==> src/rtl/elevator_request_queue.sv <==
// Elevator request queue: debounces the hall-up, hall-down and car buttons of
// FLOORS floors and latches each accepted press into a sticky queue bit. The
// controller clears queue bits as it serves floors and reads the above, below
// and here summaries plus a pending-request count.
//
// Each button is one channel. Channels are ordered bottom to top:
// 0 .. FLOORS-1 are hall up, FLOORS .. 2*FLOORS-1 are hall down,
// and 2*FLOORS .. 3*FLOORS-1 are car buttons.
module elevator_request_queue #(
    parameter int FLOORS   = 4,
    parameter int DEBOUNCE = 4,
    parameter int FW       = 4
) (
    input  logic                              clk,
    input  logic                              rst_n,
    input  logic [FLOORS-1:0]                 outsideUp,
    input  logic [FLOORS-1:0]                 outsideDown,
    input  logic [FLOORS-1:0]                 insideFloor,
    input  logic [FW-1:0]                     curFloor,
    input  logic                              serviceValid,
    input  logic                              serviceUp,
    input  logic                              serviceDown,
    output logic [FLOORS-1:0]                 queueUp,
    output logic [FLOORS-1:0]                 queueDown,
    output logic [FLOORS-1:0]                 queueInside,
    output logic                              reqAbove,
    output logic                              reqBelow,
    output logic                              reqHere,
    output logic [$clog2(3*FLOORS+1)-1:0]     pendingCount
);

    localparam int CH  = 3 * FLOORS;
    localparam int CW  = $clog2(DEBOUNCE + 1);
    localparam int PCW = $clog2(3 * FLOORS + 1);

    localparam logic [CW-1:0] CNT_MAX = CW'(DEBOUNCE);
    localparam logic [CW-1:0] CNT_PRE = CW'(DEBOUNCE - 1);
    localparam logic [FW:0]   FLOORS_W = (FW + 1)'(FLOORS);

    // The top floor has no up button and the bottom floor has no down button.
    function automatic logic [CH-1:0] legalMask();
        logic [CH-1:0] m;
        m             = '1;
        m[FLOORS-1]   = 1'b0;
        m[FLOORS]     = 1'b0;
        return m;
    endfunction

    localparam logic [CH-1:0] LEGAL = legalMask();

    logic [CH-1:0]     rawBtn;
    logic [CW-1:0]     cnt [CH];
    logic [CH-1:0]     armed;
    logic [CH-1:0]     preEdge;
    logic [CH-1:0]     accept;

    logic              curValid;
    logic [FLOORS-1:0] hereMask;
    logic [FLOORS-1:0] aboveMask;
    logic [FLOORS-1:0] belowMask;
    logic [FLOORS-1:0] clrMask;
    logic [FLOORS-1:0] anyReq;

    assign rawBtn   = {insideFloor, outsideDown, outsideUp};
    assign curValid = ({1'b0, curFloor} < FLOORS_W);

    // Find channels about to reach the debounce threshold on this edge; only
    // armed, legal ones count as a press.
    always_comb begin
        preEdge = '0;
        for (int ch = 0; ch < CH; ch++) begin
            preEdge[ch] = rawBtn[ch] && (cnt[ch] == CNT_PRE);
        end
        accept = preEdge & armed & LEGAL;
    end

    // Per-channel debounce: count consecutive high samples up to the threshold,
    // and disarm at the threshold so a held button registers once. A low sample
    // restarts the count and re-arms the channel.
    always_ff @(posedge clk or negedge rst_n) begin
        if (!rst_n) begin
            for (int ch = 0; ch < CH; ch++) begin
                cnt[ch] <= '0;
            end
            armed <= '1;
        end else begin
            for (int ch = 0; ch < CH; ch++) begin
                if (!rawBtn[ch]) begin
                    cnt[ch]   <= '0;
                    armed[ch] <= 1'b1;
                end else begin
                    if (cnt[ch] != CNT_MAX) begin
                        cnt[ch] <= cnt[ch] + CW'(1);
                    end
                    if (preEdge[ch]) begin
                        armed[ch] <= 1'b0;
                    end
                end
            end
        end
    end

    // Decode the current floor into one-hot here, above and below masks. An
    // out-of-range floor counts as being above every real floor.
    always_comb begin
        hereMask  = '0;
        aboveMask = '0;
        belowMask = '0;
        for (int i = 0; i < FLOORS; i++) begin
            hereMask[i]  = curValid && (curFloor == FW'(i));
            aboveMask[i] = curValid && (curFloor < FW'(i));
            belowMask[i] = !curValid || (curFloor > FW'(i));
        end
        clrMask = hereMask & {FLOORS{serviceValid}};
    end

    // Sticky queues: accepted presses set bits, service at the current floor
    // clears them. Clear is applied last so a press landing on the serviced
    // floor in the same cycle is treated as already satisfied.
    always_ff @(posedge clk or negedge rst_n) begin
        if (!rst_n) begin
            queueUp     <= '0;
            queueDown   <= '0;
            queueInside <= '0;
        end else begin
            queueUp     <= (queueUp | accept[FLOORS-1:0])
                           & ~(clrMask & {FLOORS{serviceUp}});
            queueDown   <= (queueDown | accept[2*FLOORS-1:FLOORS])
                           & ~(clrMask & {FLOORS{serviceDown}});
            queueInside <= (queueInside | accept[3*FLOORS-1:2*FLOORS])
                           & ~clrMask;
        end
    end

    assign anyReq   = queueUp | queueDown | queueInside;
    assign reqHere  = |(anyReq & hereMask);
    assign reqAbove = |(anyReq & aboveMask);
    assign reqBelow = |(anyReq & belowMask);

    // Count every set queue bit across the three queues.
    always_comb begin
        pendingCount = '0;
        for (int i = 0; i < FLOORS; i++) begin
            pendingCount = pendingCount + PCW'(queueUp[i]);
            pendingCount = pendingCount + PCW'(queueDown[i]);
            pendingCount = pendingCount + PCW'(queueInside[i]);
        end
    end

endmodule
==> config.mk <==
export PLATFORM = asap7
export DESIGN_NAME = elevator_request_queue
export DESIGN_NICKNAME = d
export VERILOG_FILES = /design/src/rtl/elevator_request_queue.sv
export SDC_FILE = /design/constraint.sdc
export NUM_CORES = 1
export LEC_CHECK = 0
export BUFFER_PORTS_ARGS = -buffer_cell BUFx2_ASAP7_75t_R
export CAP_MARGIN = 5
export CORE_UTILIZATION = 49
export CORNER = BC
export CTS_CLUSTER_DIAMETER = 50
export DETAILED_ROUTE_END_ITERATION = 6
export GPL_ROUTABILITY_DRIVEN = 1
export PLACE_DENSITY = 0.77
export RECOVER_POWER = 100
export SYNTH_ARGS = -nofsm -noshare
export SYNTH_HDL_FRONTEND = slang
export SYNTH_SLANG_ARGS = --single-unit
==> constraint.sdc <==
# times in ps, capacitances in fF
create_clock -name clk -period 455 [get_ports clk]
set_input_delay 22.75 -clock clk [delete_from_list [all_inputs] [get_ports clk]]
set_output_delay 22.75 -clock clk [all_outputs]
set_load 3 [all_outputs]
==> results of run 1 <==
## layout by cell type (no fill, tap or decap), drive strengths merged
cell,count
BUF,82
DFFASRHQN,52
TIEHI,52
INV,32
AOI21,20
AND2,20
NOR2,16
AND3,15
XOR2,12
NAND2,12
XNOR2,12
OR4,11
OA211,10
FA,7
AOI22,6
AND4,5
OA21,3
AOI211,2
MAJ,1
AO32,1
AO221,1
OR2,1
OAI22,1
## state kept, by name, indices dropped and copies added (netlist names)
name and count:
cnt 30, armed 10, queueDown 4, queueInside 4, queueUp 4
## how the worst max path moves through the flow
stage	endpoint	slack, ps	from	cells past startpoint
2_1_floorplan	pendingCount[2]	14	queueUp[1]	11
3_3_place_gp	pendingCount[2]	5	queueUp[0]	12
3_5_place_dp	pendingCount[2]	-5	queueUp[0]	12
4_1_cts	pendingCount[2]	0.4	queueUp[1]	12
5_1_grt	pendingCount[2]	-11	queueUp[1]	12
6_report	pendingCount[2]	7	queueUp[1]	12
## where the power goes
group	switching [W]	internal [W]	leakage, nW
clock	0.0000545	0.0000293	0.478
combinational	0.000325	0.000385	17.9
sequential	0.0000379	0.000175	5.98
total	0.000418	0.000589	24.4
## worst min-delay path: cells and delay by family
| family | cells | cell delay, ps |
|---|---|---|
| buffers and inverters | 2 | 26 |
| AND/OR/NAND/NOR | 1 | 16 |
## kinds of logic (layout without fill, tap and decap cells)
kind of cell / after synthesis / after routing
fa+ha+maj: 8 / 8
other cells: 1 / 52
buf+inv: 33 / 114
xor+xnor: 24 / 24
simple gates: 80 / 80
flops: 52 / 52
compound gates: 44 / 44
## routing by layer
layer	vias to the layer above	global-route usage	part of all wire
M4	28	0.0185	0.090
M2	1501	0.165	0.38
M6	0	0	0
M1	1002	-	-
M7	-	0	0
M3	140	0.142	0.50
M5	0	0.0234	0.033
## layout make-up
cell class,count,area (um2)
Sequential cell,52,19.7
Timing Repair Buffer,75,5.64
Tie cell,52,2.27
Fill cell,428,30.0
Multi-Input combinational cell,156,18.2
Tap cell,66,1.92
Clock buffer,7,0.612
Inverter,31,1.46
Clock inverter,1,0.0875
## per-stage QoR
step / util / worst slack (ps)
2_1_floorplan: - / 13.6
3_3_place_gp: 0.584 / 4.57
3_5_place_dp: 0.584 / -5.16
4_1_cts: 0.623 / 0.411
5_1_grt: 0.624 / -10.9
6_report: 0.624 / 6.87
## what timing repair did
action,in CTS,in global routing
setup buffers,6,1
hold endpoints to repair,38,0
resized for setup,4,2
hold buffers,26,0
setup endpoints to repair,3,1
pin swaps,5,6
==> results.toml, run 1 <==
[placement]
port_buffers = 37
place.gp.congestion = 0.536
place.detailed.hpwl_um = 486
dpl_cell_area_um2 = 46.6
dp_cells = 399

[pwr]
power.leakage_nw = 24.4
power_per_cell_area_nw_per_um2 = 20200
irDropWorstVdd_v = 0.0224
power_w = 0.00101

[timing]
fin_skew_ps = 4.62
max_slew_margin = 0.411
fin_crit_ps = 448
fin_tns_setup_ps = 0
rsz0062_at_grt = "yes"
setup_viol = 0
fmax_ghz = 2.23
hold_violations = 0
fin_hold_ws_ps = 6.18
worstMarginPinSlew_ps = 188
fin_crit_sh = 0.985
slew_violations = 0

[synth]
synth.most_common_cell = "DFFASRHQNx1"
synthTopCellsByArea = "DFFASRHQNx1 50%, AOI21x1 5.9%, XNOR2x2 4.9%, XOR2x2 4.9%, AND2x2 4.4%"
synth_comb_area_leader = "simple AND/OR/NAND/NOR gates"
synth_common_cells = "52 x DFFASRHQNx1, 29 x INVx1, 20 x AND2x2, 20 x AOI21x1, 15 x NOR2x1"
synth_top_area_frac = 0.498
yosys.area.top_type = "DFFASRHQNx1"
ys_seq_area_frac = 0.498
synth-main-ff-cell = "DFFASRHQNx1"
synthArstFlopShare = 1.00
ys_types = 28
synthSimpleGateAreaFrac = 0.185
synth_fa_ha_area_frac = 0.0394
synth_xor_area_frac = 0.0972
synth-seq-cells = 52
avgSynthCellArea_um2 = 0.164
synth_area_um2 = 39.6
synth_cells = 242
synth-compound-area-share = 0.137
synth-warning-count = 1

[worst_setup_path]
ff2ff_path_depth = 3
crit_buf_inv = 4
critPathMaxStageDelay_ps = 62
r2r_start = "cnt[13]"
path_delay_family = "adder cells"
cpMostUsedCell = "FAx1"
worst-endpoint-arrival_ps = 425
cp_cell_sequence = "INVx2, FAx1, FAx1, INVx1, FAx1, FAx1, NOR2x1, INVx2, FAx1, XNOR2x2, XNOR2x2, BUFx6f"
r2r_end = "cnt[14]"
worst_ep_required_time_ps = 432
cp_max_fo = 2
crit_type = "flip-flop to output pin"
startpoint_type = "flip-flop"
r2r_setup_slack_ps = 330
end_kind = "output pin"
cp_slowest_cell = "FAx1"

[finish]
syn_to_final_growth_pct = 25.9
fin_cells = 440
nets = 401
drive_gt1_frac = 0.401
diodes = 0
final_cell_area_um2 = 49.9

[drt]
wl_um = 667
wl_m2_um = 251
route.m3.wl_um = 333
wl_m4_um = 60
vias = 2671
wl_per_cell_um = 1.52
firstDrtPassIters = 3
drt_iter0_drc = 101
final_antenna_net_count = 0
drc = 0
drt-vias-per-instance = 6.07

[clock_tree]
clk_path_buf_depth = 2
cts_root_buffer = "BUFx2"
cts_tree = "built"
cts_made_buffers = 5
htreeDepth = 2
clk_pin_slew_ps = 34
clk_latency_ps = 43
clock-sinks = 52

[worst_hold_path]
holdPathEnd = "cnt[16]"
min_from = "outsideDown[2]"
hold_depth = 3
hold_class = "input pin to flip-flop"

[floorplanning]
die_h_um = 11.0
die_area_um2 = 121
coreArea_um2 = 79.9
die_w_um = 11.0
start_util = 0.496
boundaryPins = 40
rows = 33

[global_routing]
grt_pass1_vias = 2545
grt_pass1_wl_mm = 1.15
track_usage = 0.0712
grt_overflow = 0
grt_max_degree = 53

[outcome]
status = "completed"

[flow_run]
max_cap_viol_count = 0
Power figures use the tool's default switching activity.
==> run 2, diff against run 1 <==
--- a/config.mk
+++ b/config.mk
@@ -7,13 +7,16 @@
 export LEC_CHECK = 0
 export BUFFER_PORTS_ARGS = -buffer_cell BUFx2_ASAP7_75t_R
 export CAP_MARGIN = 5
-export CORE_UTILIZATION = 49
+export CELL_PAD_IN_SITES_DETAIL_PLACEMENT = 1
+export CELL_PAD_IN_SITES_GLOBAL_PLACEMENT = 1
+export CORE_UTILIZATION = 48
 export CORNER = BC
 export CTS_CLUSTER_DIAMETER = 50
 export DETAILED_ROUTE_END_ITERATION = 6
 export GPL_ROUTABILITY_DRIVEN = 1
-export PLACE_DENSITY = 0.77
+export PLACE_DENSITY = 0.88
 export RECOVER_POWER = 100
+export SKIP_LAST_GASP = 1
 export SYNTH_ARGS = -nofsm -noshare
 export SYNTH_HDL_FRONTEND = slang
 export SYNTH_SLANG_ARGS = --single-unit
==> run 2 against run 1 <==
Net effect:
- count of clock-buffer cells in the layout is 1 lower
- power is 2.2% higher
- cell count is 0.23% lower
- combinational power is 3.5% higher
- clock power is 4.5% lower
- non-clock buffer count is 1 lower
- worst setup slack better by 5.9 ps
- sequential share of layout area is 0.058 points higher
- maximum frequency is 1.3% higher
- critical path type unchanged
- largest cell class unchanged
==> results.toml, run 2 (synthesis gave the netlist of run 1 again) <==
[worst_setup_path]
cp_max_fo = 2
r2r_start = "cnt[13]"
cp_slowest_cell = "DFFASRHQNx1"
end_kind = "output pin"
worst_ep_required_time_ps = 432
cp_cell_sequence = "INVx2, FAx1, FAx1, INVx1, FAx1, FAx1, BUFx3, NOR2x1, INVx1, FAx1, XNOR2x2, XNOR2x2, BUFx6f"
startpoint_type = "flip-flop"
ff2ff_path_depth = 3
r2r_end = "cnt[14]"
critical_path.endpoint = "pendingCount[2]"
worst-endpoint-arrival_ps = 420
critPathMaxStageDelay_ps = 52
crit_start = "queueUp[0]"
cpMostUsedCell = "FAx1"
crit_type = "flip-flop to output pin"
r2r_setup_slack_ps = 329

[finish]
drive_gt1_frac = 0.399
final_common_cell = "BUFx2"
nets = 400
fin_cells = 439
diodes = 0
largest_reg_flops = 30
reg_top3 = "cnt x30, armed x10"
regMostFlops = "cnt"
syn_to_final_growth_pct = 25.7
final_cell_mix = "67 x BUFx2, 52 x DFFASRHQNx1, 52 x TIEHIx1, 26 x INVx1"
final_cell_area_um2 = 49.8

[drt]
drt_iter0_drc = 108
drt-vias-per-instance = 6.20
wl_per_cell_um = 1.79
drc = 0
final_antenna_net_count = 0
firstDrtPassIters = 4
wl_um = 784
vias = 2722

[timing]
setup_viol = 0
fin_hold_ws_ps = 5.26
fin_crit_ps = 442
fin_skew_ps = 4.71
hold_violations = 0
fmax_ghz = 2.26
worstMarginPinSlew_ps = 194
rsz0062_at_grt = "yes"
max_slew_margin = 0.394
fin_tns_setup_ps = 0
slew_violations = 0
fin_crit_sh = 0.972

[floorplanning]
die_w_um = 11.1
die_area_um2 = 123
die_h_um = 11.1
start_util = 0.493
boundaryPins = 40
coreArea_um2 = 80.4
rows = 33

[outcome]
status = "completed"

[placement]
place.detailed.hpwl_um = 563
place.gp.congestion = 0.546
dpl_cell_area_um2 = 46.6
dp_cells = 399
port_buffers = 37

[clock_tree]
cts_tree = "built"
clk_latency_ps = 44
cts_root_buffer = "BUFx2"
cts_made_buffers = 5
clk_path_buf_depth = 2
clock-sinks = 52
clk_pin_slew_ps = 36
htreeDepth = 2

[flow_run]
max_cap_viol_count = 0

[global_routing]
grt_pass1_vias = 2738
track_usage = 0.0817
grt_pass1_wl_mm = 1.29
grt_max_degree = 53
grt_overflow = 0

[worst_hold_path]
hold_class = "input pin to flip-flop"
hold_depth = 3

[pwr]
irDropWorstVdd_v = 0.0151
power_w = 0.00103
power.leakage_nw = 24.4
power_per_cell_area_nw_per_um2 = 20700
## run 2: changes by cell type in the layout (fill, tap and decap cells not counted), sizes merged
cell,previous run,this run
INV,32,33
BUF,82,80
## run 2: power by group
group          switching, W  internal (W)
registers         0.0000390      0.000175
logic              0.000339      0.000396
clock network     0.0000584     0.0000216
total              0.000436      0.000593
## run 2: final cells by class
type,instances,area [um2]
Clock inverter,2,0.190
Timing Repair Buffer,74,5.64
Tap cell,66,1.92
Multi-Input combinational cell,156,18.2
Inverter,31,1.44
Sequential cell,52,19.7
Tie cell,52,2.27
Fill cell,584,30.6
Clock buffer,6,0.437
## run 2: repair_timing
action / CTS / global route
hold buffers: 25 / 0
hold endpoints to repair: 38 / 0
pin swaps: 7 / 2
endpoints found under the setup margin: 3 / 1
setup buffers: 5 / 2
resized for setup: 5 / 0
## run 2: worst min-delay path by stage
stage                    from       end  slack (ps)
2_1_floorplan           rst_n  armed[0]          -3
3_3_place_gp   outsideDown[2]  armed[6]          35
3_5_place_dp   insideFloor[0]  armed[8]          36
4_1_cts          outsideUp[0]   cnt[35]           4
5_1_grt          outsideUp[1]   cnt[31]           2
6_report         outsideUp[1]   cnt[31]           5
## run 2: metal layers
layer	wire, um	global-route usage	part of all wire
M7	0	0	0
M4	55	0.0187	0.070
M3	417	0.179	0.53
M6	0	0	0
M5	26	0.0304	0.033
M2	285	0.169	0.36
## run 2: critical path, delay by kind of cell (launching register included)
family	cells	cell delay [ps]
XOR/XNOR	2	51
adder cells (fa/ha/maj)	5	192
buffers and inverters	5	70
flip-flops	1	52
AND/OR/NAND/NOR	1	10
## run 2: metrics by stage
stage          setup slack (ps)   util
6_report                   12.7  0.620
4_1_cts                   -1.09  0.617
3_5_place_dp              -6.96  0.580
5_1_grt                   -7.77  0.620
3_3_place_gp               3.90  0.580
2_1_floorplan              13.6      -
==> run 3, diff against run 2 <==
--- a/config.mk
+++ b/config.mk
@@ -9,6 +9,7 @@
 export CAP_MARGIN = 5
 export CELL_PAD_IN_SITES_DETAIL_PLACEMENT = 1
 export CELL_PAD_IN_SITES_GLOBAL_PLACEMENT = 1
+export CORE_ASPECT_RATIO = 0.75
 export CORE_UTILIZATION = 48
 export CORNER = BC
 export CTS_CLUSTER_DIAMETER = 50
==> run 3 against run 2 <==
Net effect:
- count of clock-buffer cells in the layout increased by 1
- critical endpoint unchanged
- worst hold slack got worse by 3.3 ps
- highest routed layer unchanged
- largest cell class unchanged
- first-iteration DRC count fell by 51%
- cell count decreased by 2.3%
- largest power group unchanged
==> results.toml, run 3 (synthesis gave the netlist of run 1 again) <==
[pwr]
power_w = 0.00105
power_per_cell_area_nw_per_um2 = 21000
irDropWorstVdd_v = 0.0250
power.leakage_nw = 24.6

[placement]
place.gp.congestion = 0.547
port_buffers = 37
post-place-ws_ps = -11.1
dp_cells = 389
place.detailed.hpwl_um = 555

[finish]
multi_input_area_um2 = 18.2
fin_cells = 429
regMostFlops = "cnt"
final_cell_mix = "68 x BUFx2, 52 x DFFASRHQNx1, 52 x TIEHIx1, 25 x INVx1"
syn_to_final_growth_pct = 25.5
reg_top3 = "cnt x30, armed x10"
regArea_um2 = 19.7
nFillCells = 579
nets = 400
final_common_cell = "BUFx2"
diodes = 0
drive_gt1_frac = 0.399
largest_reg_flops = 30

[timing]
setup_viol = 0
fin_skew_ps = 4.84
setup_slack_ps = 2.20
fmax_ghz = 2.21
fin_crit_ps = 453
fin_crit_sh = 0.995
fin_hold_ws_ps = 1.92
hold_violations = 0
max_slew_margin = 0.350
rsz0062_at_grt = "yes"
fin_tns_setup_ps = 0
worstMarginPinSlew_ps = 208
slew_violations = 0

[drt]
vias = 2722
final_antenna_net_count = 0
wl_per_cell_um = 1.77
firstDrtPassIters = 2
drt_iter0_drc = 53
drc = 0
wl_um = 759
drt-vias-per-instance = 6.34

[worst_setup_path]
crit_type = "flip-flop to output pin"
worst-endpoint-arrival_ps = 430
cp_slowest_cell = "FAx1"
critPathMaxStageDelay_ps = 61
worst_ep_required_time_ps = 432
r2r_end = "cnt[8]"
cp_cell_sequence = "INVx2, FAx1, FAx1, INVx1, FAx1, FAx1, NOR2x1, INVx2, FAx1, XNOR2x2, XNOR2x2, BUFx6f"
end_kind = "output pin"
path_delay_family = "adder cells"
r2r_setup_slack_ps = 331
cp_max_fo = 2
startpoint_type = "flip-flop"
cpMostUsedCell = "FAx1"
crit_buf_inv = 4
r2r_start = "cnt[7]"
ff2ff_path_depth = 3

[clock_tree]
clk_latency_ps = 44
clk_pin_slew_ps = 35
clock-sinks = 52
cts_root_buffer = "BUFx2"
htreeDepth = 2
cts_made_buffers = 5
cts_tree = "built"
clk_path_buf_depth = 2

[global_routing]
grt_pass1_wl_mm = 1.28
grt_pass1_vias = 2677
track_usage = 0.0796
grt_max_degree = 53
grt_overflow = 0

[floorplanning]
start_util = 0.503
rows = 28
die_h_um = 9.87
boundaryPins = 40
die_area_um2 = 123
coreArea_um2 = 78.8
die_w_um = 12.5

[outcome]
status = "completed"

[flow_run]
max_cap_viol_count = 0

[worst_hold_path]
hold_class = "input pin to asynchronous set/reset pin"
run 3: layer usage:
metal  up-vias  track usage  wire length (um)
M5           0       0.0226                27
M7           -            0                 0
M4          29       0.0217                72
M1        1001            -                 -
M3         150        0.158               378
M2        1542        0.188               281
M6           0            0                 0
run 3: layout make-up:
| class | instances | area share |
|---|---|---|
| Clock buffer | 7 | 0.0155 |
| Clock inverter | 1 | 0.00205 |
| Inverter | 31 | 0.0293 |
| Multi-Input combinational cell | 156 | 0.365 |
| Sequential cell | 52 | 0.396 |
| Tap cell | 56 | 0.0328 |
| Tie cell | 52 | 0.0457 |
| Timing Repair Buffer | 74 | 0.113 |
run 3: how the worst max path moves through the flow:
stage                            start         endpoint  depth (start not counted)  slack (ps)
after floorplan             queueUp[1]  pendingCount[2]                         11          14
after global placement      queueUp[0]  pendingCount[2]                         12           4
after detailed placement    queueUp[0]  pendingCount[2]                         12         -11
after CTS                 queueDown[1]  pendingCount[2]                         12          -4
after global routing      queueDown[3]  pendingCount[2]                         12         -15
final                       queueUp[3]  pendingCount[2]                         12           2
run 3: where the power goes:
group          internal [W]   total, W  switching [W]
Combinational      0.000395   0.000733       0.000337
Clock             0.0000422  0.0000999      0.0000577
Sequential         0.000175   0.000213      0.0000381
run 3: worst register-to-register path: stages, from the launching register on:
cell and delay [ps]:
DFFASRHQNx1 58, NOR2x1 16, XNOR2x2 23, AND2x2 14
run 3: timing repair:
action	4_1_cts	5_1_grt
hold endpoints to repair	38	0
setup endpoints to repair	3	1
setup buffers	5	2
gates resized for setup	4	2
hold buffers	25	0
pin swaps	8	5
run 3: through the flow:
step | cell area [um2] | util
2_1_floorplan | 41.8 | -
3_3_place_gp | 46.3 | 0.588
3_5_place_dp | 46.3 | 0.588
4_1_cts | 49.6 | 0.629
5_1_grt | 49.7 | 0.631
6_report | 49.7 | 0.631
